## src/rtl/mult_arbiter.sv

```systemverilog
// Round-robin front end that shares one pipelined multiplier among N_REQ requesters
// and returns each product tagged with the ID of the requester that issued it.
module mult_arbiter #(
    parameter int N_REQ = 4,
    parameter int M_W   = 8,
    parameter int N_W   = 8,
    parameter int LAT   = 3
) (
    input  logic                      clk,
    input  logic                      rst,
    input  logic [N_REQ-1:0]          req_valid,
    output logic [N_REQ-1:0]          req_ready,
    input  logic [N_REQ*M_W-1:0]      req_a,
    input  logic [N_REQ*N_W-1:0]      req_b,
    output logic [M_W-1:0]            mul_a,
    output logic [N_W-1:0]            mul_b,
    input  logic [M_W+N_W-1:0]        mul_out,
    output logic                      rsp_valid,
    output logic [$clog2(N_REQ)-1:0]  rsp_id,
    output logic [M_W+N_W-1:0]        rsp_data,
    output logic                      busy
);

    localparam int ID_W = $clog2(N_REQ);

    logic [M_W-1:0]  req_a_arr [N_REQ];
    logic [N_W-1:0]  req_b_arr [N_REQ];

    for (genvar i = 0; i < N_REQ; i++) begin : g_unpack
        assign req_a_arr[i] = req_a[i*M_W +: M_W];
        assign req_b_arr[i] = req_b[i*N_W +: N_W];
    end

    logic [ID_W-1:0] ptr_q, ptr_d;
    logic [M_W-1:0]  mul_a_q, mul_a_d;
    logic [N_W-1:0]  mul_b_q, mul_b_d;
    // Stage 0 runs alongside the operand register, stages 1..LAT alongside the multiplier.
    logic [LAT:0]            tag_vld_q, tag_vld_d;
    logic [LAT:0][ID_W-1:0]  tag_id_q, tag_id_d;

    logic            grant_found;
    logic [ID_W-1:0] grant_idx;
    logic [ID_W-1:0] scan_idx;

    // NOTE: combinational blocks use blocking assignments with every output defaulted
    // first, so no path leaves a variable unassigned and no latch is inferred.
    always_comb begin
        grant_found = 1'b0;
        grant_idx   = '0;
        scan_idx    = '0;
        for (int off = 0; off < N_REQ; off++) begin
            scan_idx = ID_W'((int'(ptr_q) + off) % N_REQ);
            if (!grant_found && req_valid[scan_idx]) begin
                grant_found = 1'b1;
                grant_idx   = scan_idx;
            end
        end
        if (rst) begin
            grant_found = 1'b0;
        end
        req_ready = grant_found ? (N_REQ'(1) << grant_idx) : '0;
    end

    always_comb begin
        ptr_d     = ptr_q;
        mul_a_d   = mul_a_q;
        mul_b_d   = mul_b_q;
        tag_vld_d = {tag_vld_q[LAT-1:0], grant_found};
        tag_id_d  = {tag_id_q[LAT-1:0], grant_idx};
        if (grant_found) begin
            ptr_d   = (grant_idx == ID_W'(N_REQ - 1)) ? '0 : grant_idx + 1'b1;
            mul_a_d = req_a_arr[grant_idx];
            mul_b_d = req_b_arr[grant_idx];
        end
    end

    // NOTE: sequential state uses non-blocking assignments so every register samples
    // the pre-edge value of every other register.
    always_ff @(posedge clk) begin
        if (rst) begin
            ptr_q     <= '0;
            mul_a_q   <= '0;
            mul_b_q   <= '0;
            tag_vld_q <= '0;
        end else begin
            ptr_q     <= ptr_d;
            mul_a_q   <= mul_a_d;
            mul_b_q   <= mul_b_d;
            tag_vld_q <= tag_vld_d;
        end
    end

    // NOTE: tag IDs are qualified by their valid bits, so they carry no reset and
    // stay in their own block rather than picking up a reset-dependent enable.
    always_ff @(posedge clk) begin
        tag_id_q <= tag_id_d;
    end

    assign mul_a     = mul_a_q;
    assign mul_b     = mul_b_q;
    assign rsp_valid = tag_vld_q[LAT];
    assign rsp_id    = tag_id_q[LAT];
    assign rsp_data  = mul_out;
    assign busy      = |tag_vld_q;

endmodule

```

## config.mk

```make
export PLATFORM = asap7
export DESIGN_NAME = mult_arbiter
export DESIGN_NICKNAME = d
export VERILOG_FILES = /design/src/rtl/mult_arbiter.sv
export SDC_FILE = /design/constraint.sdc
export NUM_CORES = 1
export LEC_CHECK = 0
export BUFFER_PORTS_ARGS = -buffer_cell BUFx3_ASAP7_75t_R
export CORE_MARGIN = 1
export CORE_UTILIZATION = 48
export CORNER = TC
export CTS_CLUSTER_SIZE = 30
export DETAILED_ROUTE_END_ITERATION = 12
export HOLD_SLACK_MARGIN = 12.0
export PLACE_DENSITY = 0.94
export SYNTH_ARGS = -nofsm -noshare
export SYNTH_HDL_FRONTEND = slang
export SYNTH_SLANG_ARGS = --single-unit
```

## constraint.sdc

```tcl
# times in ps, capacitances in fF
create_clock -name clk -period 401 [get_ports clk]
set_clock_uncertainty 5 [all_clocks]
set_input_delay 80.2 -clock clk [delete_from_list [all_inputs] [get_ports clk]]
set_output_delay 80.2 -clock clk [all_outputs]
set_load 3 [all_outputs]
```

==> run summary, run 1 <==
post-place instance area -> 32.7 um^2
largest family of logic cells by synthesized area -> compound AO/OA/AOI/OAI gates
die area -> 85.0 um^2
normalized max-slew margin -> 64.9%
mean area per synthesized cell -> 0.122 um^2
Ports -> 126
RSZ-0062 raised after global routing -> false
Crit. End Element -> primary output
Max Clk Rate -> 2.71 GHz
Worst path max stage delay -> 70 ps
simple-gate share of the synthesized area -> 6.88%
worst hold slack -> 34.1 ps
post-CTS sizing -> 0
starting density of the core -> 49.6%
Routed Antenna Nets -> 0
CTS Buf Count -> 5
Adder-Cell Fraction of Synth Area -> 0%
final instance area -> 33.2 um^2
area occupied by multi-input gates -> 12.3 um^2
flop2flop setup slack -> 111 ps
Worst R2R Path Depth -> 6
Clk Latency, worst-skew pair -> 49 ps
area share of xor/xnor cells in the synthesized design -> 0.641%
#FFs+latches synth -> 30
GPL Wtd Cong -> 0.555
Area Overhead vs Synth -> 32.8%
DRC errors left -> 0
crit path max fanout -> 9
clock share of power -> 15.3%
leakage -> 30.0 nW
Hold Path Depth -> 1
share of layout cells above drive strength 1 -> 59.7%
largest net degree at the start of global routing -> 31
Flop pwr share -> 38.8%
Setup Buffers After CTS -> 0
type of the worst setup path -> register to primary output
H-tree depth -> 2
Mapped Cells -> 205
largest cells by area after synthesis -> DFFHQNx1 35%, OA211x2 17%, AO21x1 12%
Core Area -> 50.4 um^2
syn_nets -> 291
DR WL M3 -> 290 um
Switching Share -> 33.0%
Filler cells -> 268
# nets final -> 364
WL M4 -> 64 um
CTS root buffer -> BUFx2
hold_buf cts -> 0
Worst path slowest cell -> DFFHQNx1
row cnt -> 26
worst-path cell chain -> NAND2x1 > AO21x1 > OAI21x1 > INVx1 > AND3x1 > BUFx3
Via Count -> 2261
GRT Residual Overflow -> 0
Synth area leader -> DFFHQNx1
routed wire length per instance -> 1.92 um
MaxCap Viol Count -> 0
P_sw -> 0.000105 W
setup ws final -> 31.5 ps
Detailed Route WL -> 634 um
Tcrit/Tclk final -> 92.1%
DPL Wire Length -> 488 um
Die H -> 9.22 um
TritonCTS Sinks -> 30
clk slew on worst S/H paths -> 29 ps
DP Worst Slack -> 63.7 ps
drt via density -> 6.85
CP Launch Type -> register
CTS Buffer Depth -> 2
fin. max-slew vios -> 0
Compound-Gate Fraction of Synth Area -> 41.9%
Initial DRC Count -> 91
post-synth top area share -> 35.0%
Die X-Extent -> 9.22 um
gr usage total -> 9.05%
cell-internal power -> 0.000213 W
launching point of the worst reg2reg path -> ptr_q[0]
part of the Yosys area used for sequential elements -> 35.0%
final hold viol count -> 0
Hold Path Sink -> tag_id_d[4]
synthesized area -> 25.0 um^2
Sequential cell area -> 8.75 um^2
Tightest Pin Transition -> 112 ps
Worst Path Required -> 316 ps
vias in the first global route -> 2159
drt first pass iters -> 4
endpoints failing setup -> 0
HP Start -> tag_id_d[2]
number of diodes -> 0
first-pass GRT wire length -> 984 um
critical path arrival -> 284 ps
Power Density -> 9590 mW/mm^2
r2r endpoint -> mul_b[4]
Synth Warn # -> 1
Port Buffers -> 93
setup TNS -> 0 ps
Period minus WS final -> 369 ps
CTS tree -> built
status -> complete, no violations
count of different cell masters after synthesis -> 21
HP Class -> register to register
wire length on M2 -> 192 um
VDD IR max -> 1.94 mV
Logic pwr share -> 45.9%
==> power groups by stage <==
stage | sequential, W | clock (W) | combinational (W)
finish | 0.000124 | 0.0000487 | 0.000146
global route | 0.000124 | 0.0000512 | 0.000152
CTS | 0.000124 | 0.0000482 | 0.000147
detailed placement | 0.000127 | 0 | 0.000146
global placement | 0.000127 | 0 | 0.000145
floorplan | 0.000127 | 0 | 0.000110
==> worst max-delay path: cells and delay by family, from the launching register on <==
family          cells  cell delay [ps]
compound gates      2               58
flops               1               70
simple gates        2               54
buf+inv             2               51
==> synthesized netlist by cell type <==
| master | instances |
|---|---|
| OA211x2 | 36 |
| AO21x1 | 34 |
| INVx1 | 34 |
| DFFHQNx1 | 30 |
| BUFx2 | 29 |
| AO222x2 | 15 |
| AND3x1 | 4 |
| NOR2x1 | 4 |
| NAND2x1 | 3 |
| AND2x4 | 2 |
| OA21x2 | 2 |
| OAI21x1 | 2 |
| OR2x2 | 2 |
| AND2x2 | 1 |
| AND4x1 | 1 |
| AO211x2 | 1 |
| BUFx3 | 1 |
| BUFx6f | 1 |
| INVx3 | 1 |
| OR3x2 | 1 |
| XNOR2x2 | 1 |
==> cell type report <==
cell class,instances,area share [%]
multi-input combinational,109,37.2
sequential,30,26.3
timing repair buffer,97,25.5
inverter,35,4.70
tap,52,4.57
clock buffer,6,1.45
clock inverter,1,0.219
==> per-stage QoR <==
step	cells	total power, W	util [%]
floorplan	205	0.000237	-
global placement	323	0.000272	64.8
detailed placement	323	0.000274	64.8
CTS	330	0.000318	65.9
global route	330	0.000327	65.9
finish	330	0.000319	65.9
==> cells by family (layout without fill, tap and decap cells) <==
family | Yosys count | count (layout)
AND/OR/NAND/NOR | 18 | 18
flip-flops | 30 | 30
AO/OA/AOI/OAI | 90 | 90
buffers and inverters | 66 | 139
XOR/XNOR | 1 | 1
==> per-layer routing <==
metal / global-route usage (%) / vias up / part of all wire [%]
M3: 17.4 / 177 / 46
M6: 0 / 0 / 0
M4: 3.57 / 107 / 10
M1: - / 872 / -
M2: 15.9 / 1105 / 30
M7: 0 / - / 0
M5: 7.80 / 0 / 14
==> layout by cell type (no fill, tap or decap) <==
cell type / n
OA211x2: 36
BUFx4f: 1
AO211x2: 1
AO21x1: 34
XNOR2x2: 1
NOR2x1: 4
INVx3: 2
DFFHQNx1: 30
OA21x2: 2
BUFx3: 97
INVx1: 34
BUFx2: 5
AND2x2: 1
AO222x2: 15
AND2x4: 2
OAI21x1: 2
AND3x1: 4
NAND2x1: 3
OR3x2: 1
AND4x1: 1
OR2x2: 2
==> registers in the layout (all words and copies together), names as in the netlist <==
name / flops
rsp_id: 2
tag_id_d: 6
tag_vld_q: 4
mul_a: 8
mul_b: 8
ptr_q: 2
==> worst max path at each step <==
stage / startpoint / to / slack, ps / cells after the start
4_1_cts: ptr_q[0] / req_ready[2] / 33 / 6
3_5_place_dp: req_valid[1] / req_ready[2] / 64 / 7
2_1_floorplan: req_valid[1] / req_ready[0] / 82 / 5
3_3_place_gp: req_valid[1] / req_ready[2] / 67 / 7
5_1_grt: ptr_q[0] / req_ready[2] / 19 / 6
6_report: ptr_q[0] / req_ready[2] / 32 / 6
Power figures use the tool's default switching activity.
==> run 2, diff against run 1 <==
CORE_MARGIN = 3   (was 1)
PLACE_DENSITY = 0.95   (was 0.94)
==> run 2 against run 1 <==
Maximum frequency down 0.37%. Die area rose by 110%. Routed wire length increased by 29%. Power is 0.15% higher. First-iteration DRC count is 18% higher. Clock power is essentially flat. Setup slack worse by 1.4 ps. Combinational power hardly changed. Sequential power hardly changed.
==> run summary, run 2 (synthesis gave the netlist of run 1 again) <==
Tcrit/Tclk final -> 92.5%
DRC errors left -> 0
cell-internal power -> 0.000213 W
post-route core utilization -> 68.4%
Core Area -> 48.5 um^2
r2r endpoint -> mul_a[5]
status -> complete, no violations
CTS Buffer Depth -> 2
share of layout cells above drive strength 1 -> 59.7%
MaxCap Viol Count -> 0
launching point of the worst reg2reg path -> ptr_q[0]
clock share of power -> 15.2%
CTS Buf Count -> 5
vias in the first global route -> 2172
Ports -> 126
number of diodes -> 0
Worst Path Required -> 316 ps
H-tree depth -> 2
flop2flop setup slack -> 113 ps
gr usage total -> 5.38%
fin. max-slew vios -> 0
drt via density -> 6.98
HP Start -> rst
crit path max fanout -> 9
leakage -> 30.0 nW
P_sw -> 0.000106 W
normalized max-slew margin -> 64.6%
Hold Path Depth -> 2
Die H -> 13.2 um
Power Density -> 9620 mW/mm^2
post-CTS sizing -> 0
die area -> 175 um^2
Overall Power -> 0.000319 W
Worst path max stage delay -> 69 ps
VDD IR max -> 2.07 mV
Logic pwr share -> 46.1%
CTS tree -> built
Area Overhead vs Synth -> 32.6%
Setup Buffers After CTS -> 0
Worst R2R Path Depth -> 6
TritonCTS Sinks -> 30
clk slew on worst S/H paths -> 28 ps
Period minus WS final -> 371 ps
starting density of the core -> 51.6%
Tightest Pin Transition -> 113 ps
HP Class -> primary input to register
Port Buffers -> 93
setup TNS -> 0 ps
row cnt -> 25
worst-path cell chain -> NAND2x1 > AO21x1 > OAI21x1 > INVx1 > AND3x1 > BUFx3
# nets final -> 364
type of the worst setup path -> register to primary output
Max Clk Rate -> 2.70 GHz
RSZ-0062 raised after global routing -> false
Detailed Route WL -> 816 um
Crit. End Element -> primary output
largest net degree at the start of global routing -> 31
DPL Wire Length -> 667 um
Initial DRC Count -> 107
GRT Residual Overflow -> 0
endpoints failing setup -> 0
hold_buf cts -> 0
Flop pwr share -> 38.7%
final hold viol count -> 0
Clk Latency, worst-skew pair -> 49 ps
GPL Wtd Cong -> 0.530
Via Count -> 2291
Die X-Extent -> 13.2 um
routed wire length per instance -> 2.49 um
Switching Share -> 33.1%
most frequent cells in the layout -> 97 x BUFx3, 36 x OA211x2, 34 x INVx1, 34 x AO21x1, 30 x DFFHQNx1
commonest non-fill, non-tap cell in the layout -> BUFx3
Worst path slowest cell -> DFFHQNx1
CTS root buffer -> BUFx2
first-pass GRT wire length -> 1160 um
critical path arrival -> 286 ps
Hold Path Sink -> tag_vld_q[2]
drt first pass iters -> 4
CP Launch Type -> register
Routed Antenna Nets -> 0
[run 2: critical path, delay by kind of cell (launching register included)]
kind / cells / cell delay, ps
buffers and inverters: 2 / 52
flip-flops: 1 / 69
AO/OA/AOI/OAI: 2 / 58
AND/OR/NAND/NOR: 2 / 54
[run 2: cell type report]
class	count	area [um^2]
multi-input cells	109	12.3
clock buffers	6	0.481
fillers	277	15.3
well taps	50	1.46
clock inverters	1	0.0729
repair buffers	97	8.49
flip-flops and latches	30	8.75
inverters	35	1.56
[run 2: stage by stage]
stage          setup WS [ps]  instances  instance area, um^2  hold slack, ps
3_5_place_dp            62.1        321                 32.6            38.1
4_1_cts                 30.3        328                 33.2            33.4
6_report                30.2        328                 33.2            34.4
5_1_grt                 18.3        328                 33.2            31.5
2_1_floorplan           81.6        205                 25.0            37.4
3_3_place_gp            67.6        321                 32.6            37.4
[run 2: power by group through the flow]
stage                      Clock, W  Combinational (W)  Sequential [W]
after global placement            0           0.000147        0.000127
after CTS                 0.0000485           0.000148        0.000124
after global routing      0.0000515           0.000154        0.000124
final                     0.0000486           0.000147        0.000123
after detailed placement          0           0.000148        0.000127
after floorplan                   0           0.000110        0.000127
[run 2: worst max-delay path by stage]
| stage | startpoint | end | slack [ps] | cells after the start |
|---|---|---|---|---|
| after floorplan | req_valid[1] | req_ready[0] | 82 | 5 |
| after global placement | req_valid[1] | req_ready[3] | 68 | 7 |
| after detailed placement | req_valid[1] | req_ready[2] | 62 | 7 |
| after CTS | ptr_q[0] | req_ready[2] | 30 | 6 |
| after global routing | ptr_q[0] | req_ready[2] | 18 | 6 |
| final | ptr_q[0] | req_ready[2] | 30 | 6 |
[run 2: metal layers]
metal	routed length (um)	track usage, %	up-vias
M4	122	3.98	118
M6	0	0.137	0
M1	-	-	872
M5	158	6.44	8
M7	0	0	-
M2	207	7.44	1091
M3	327	9.27	202
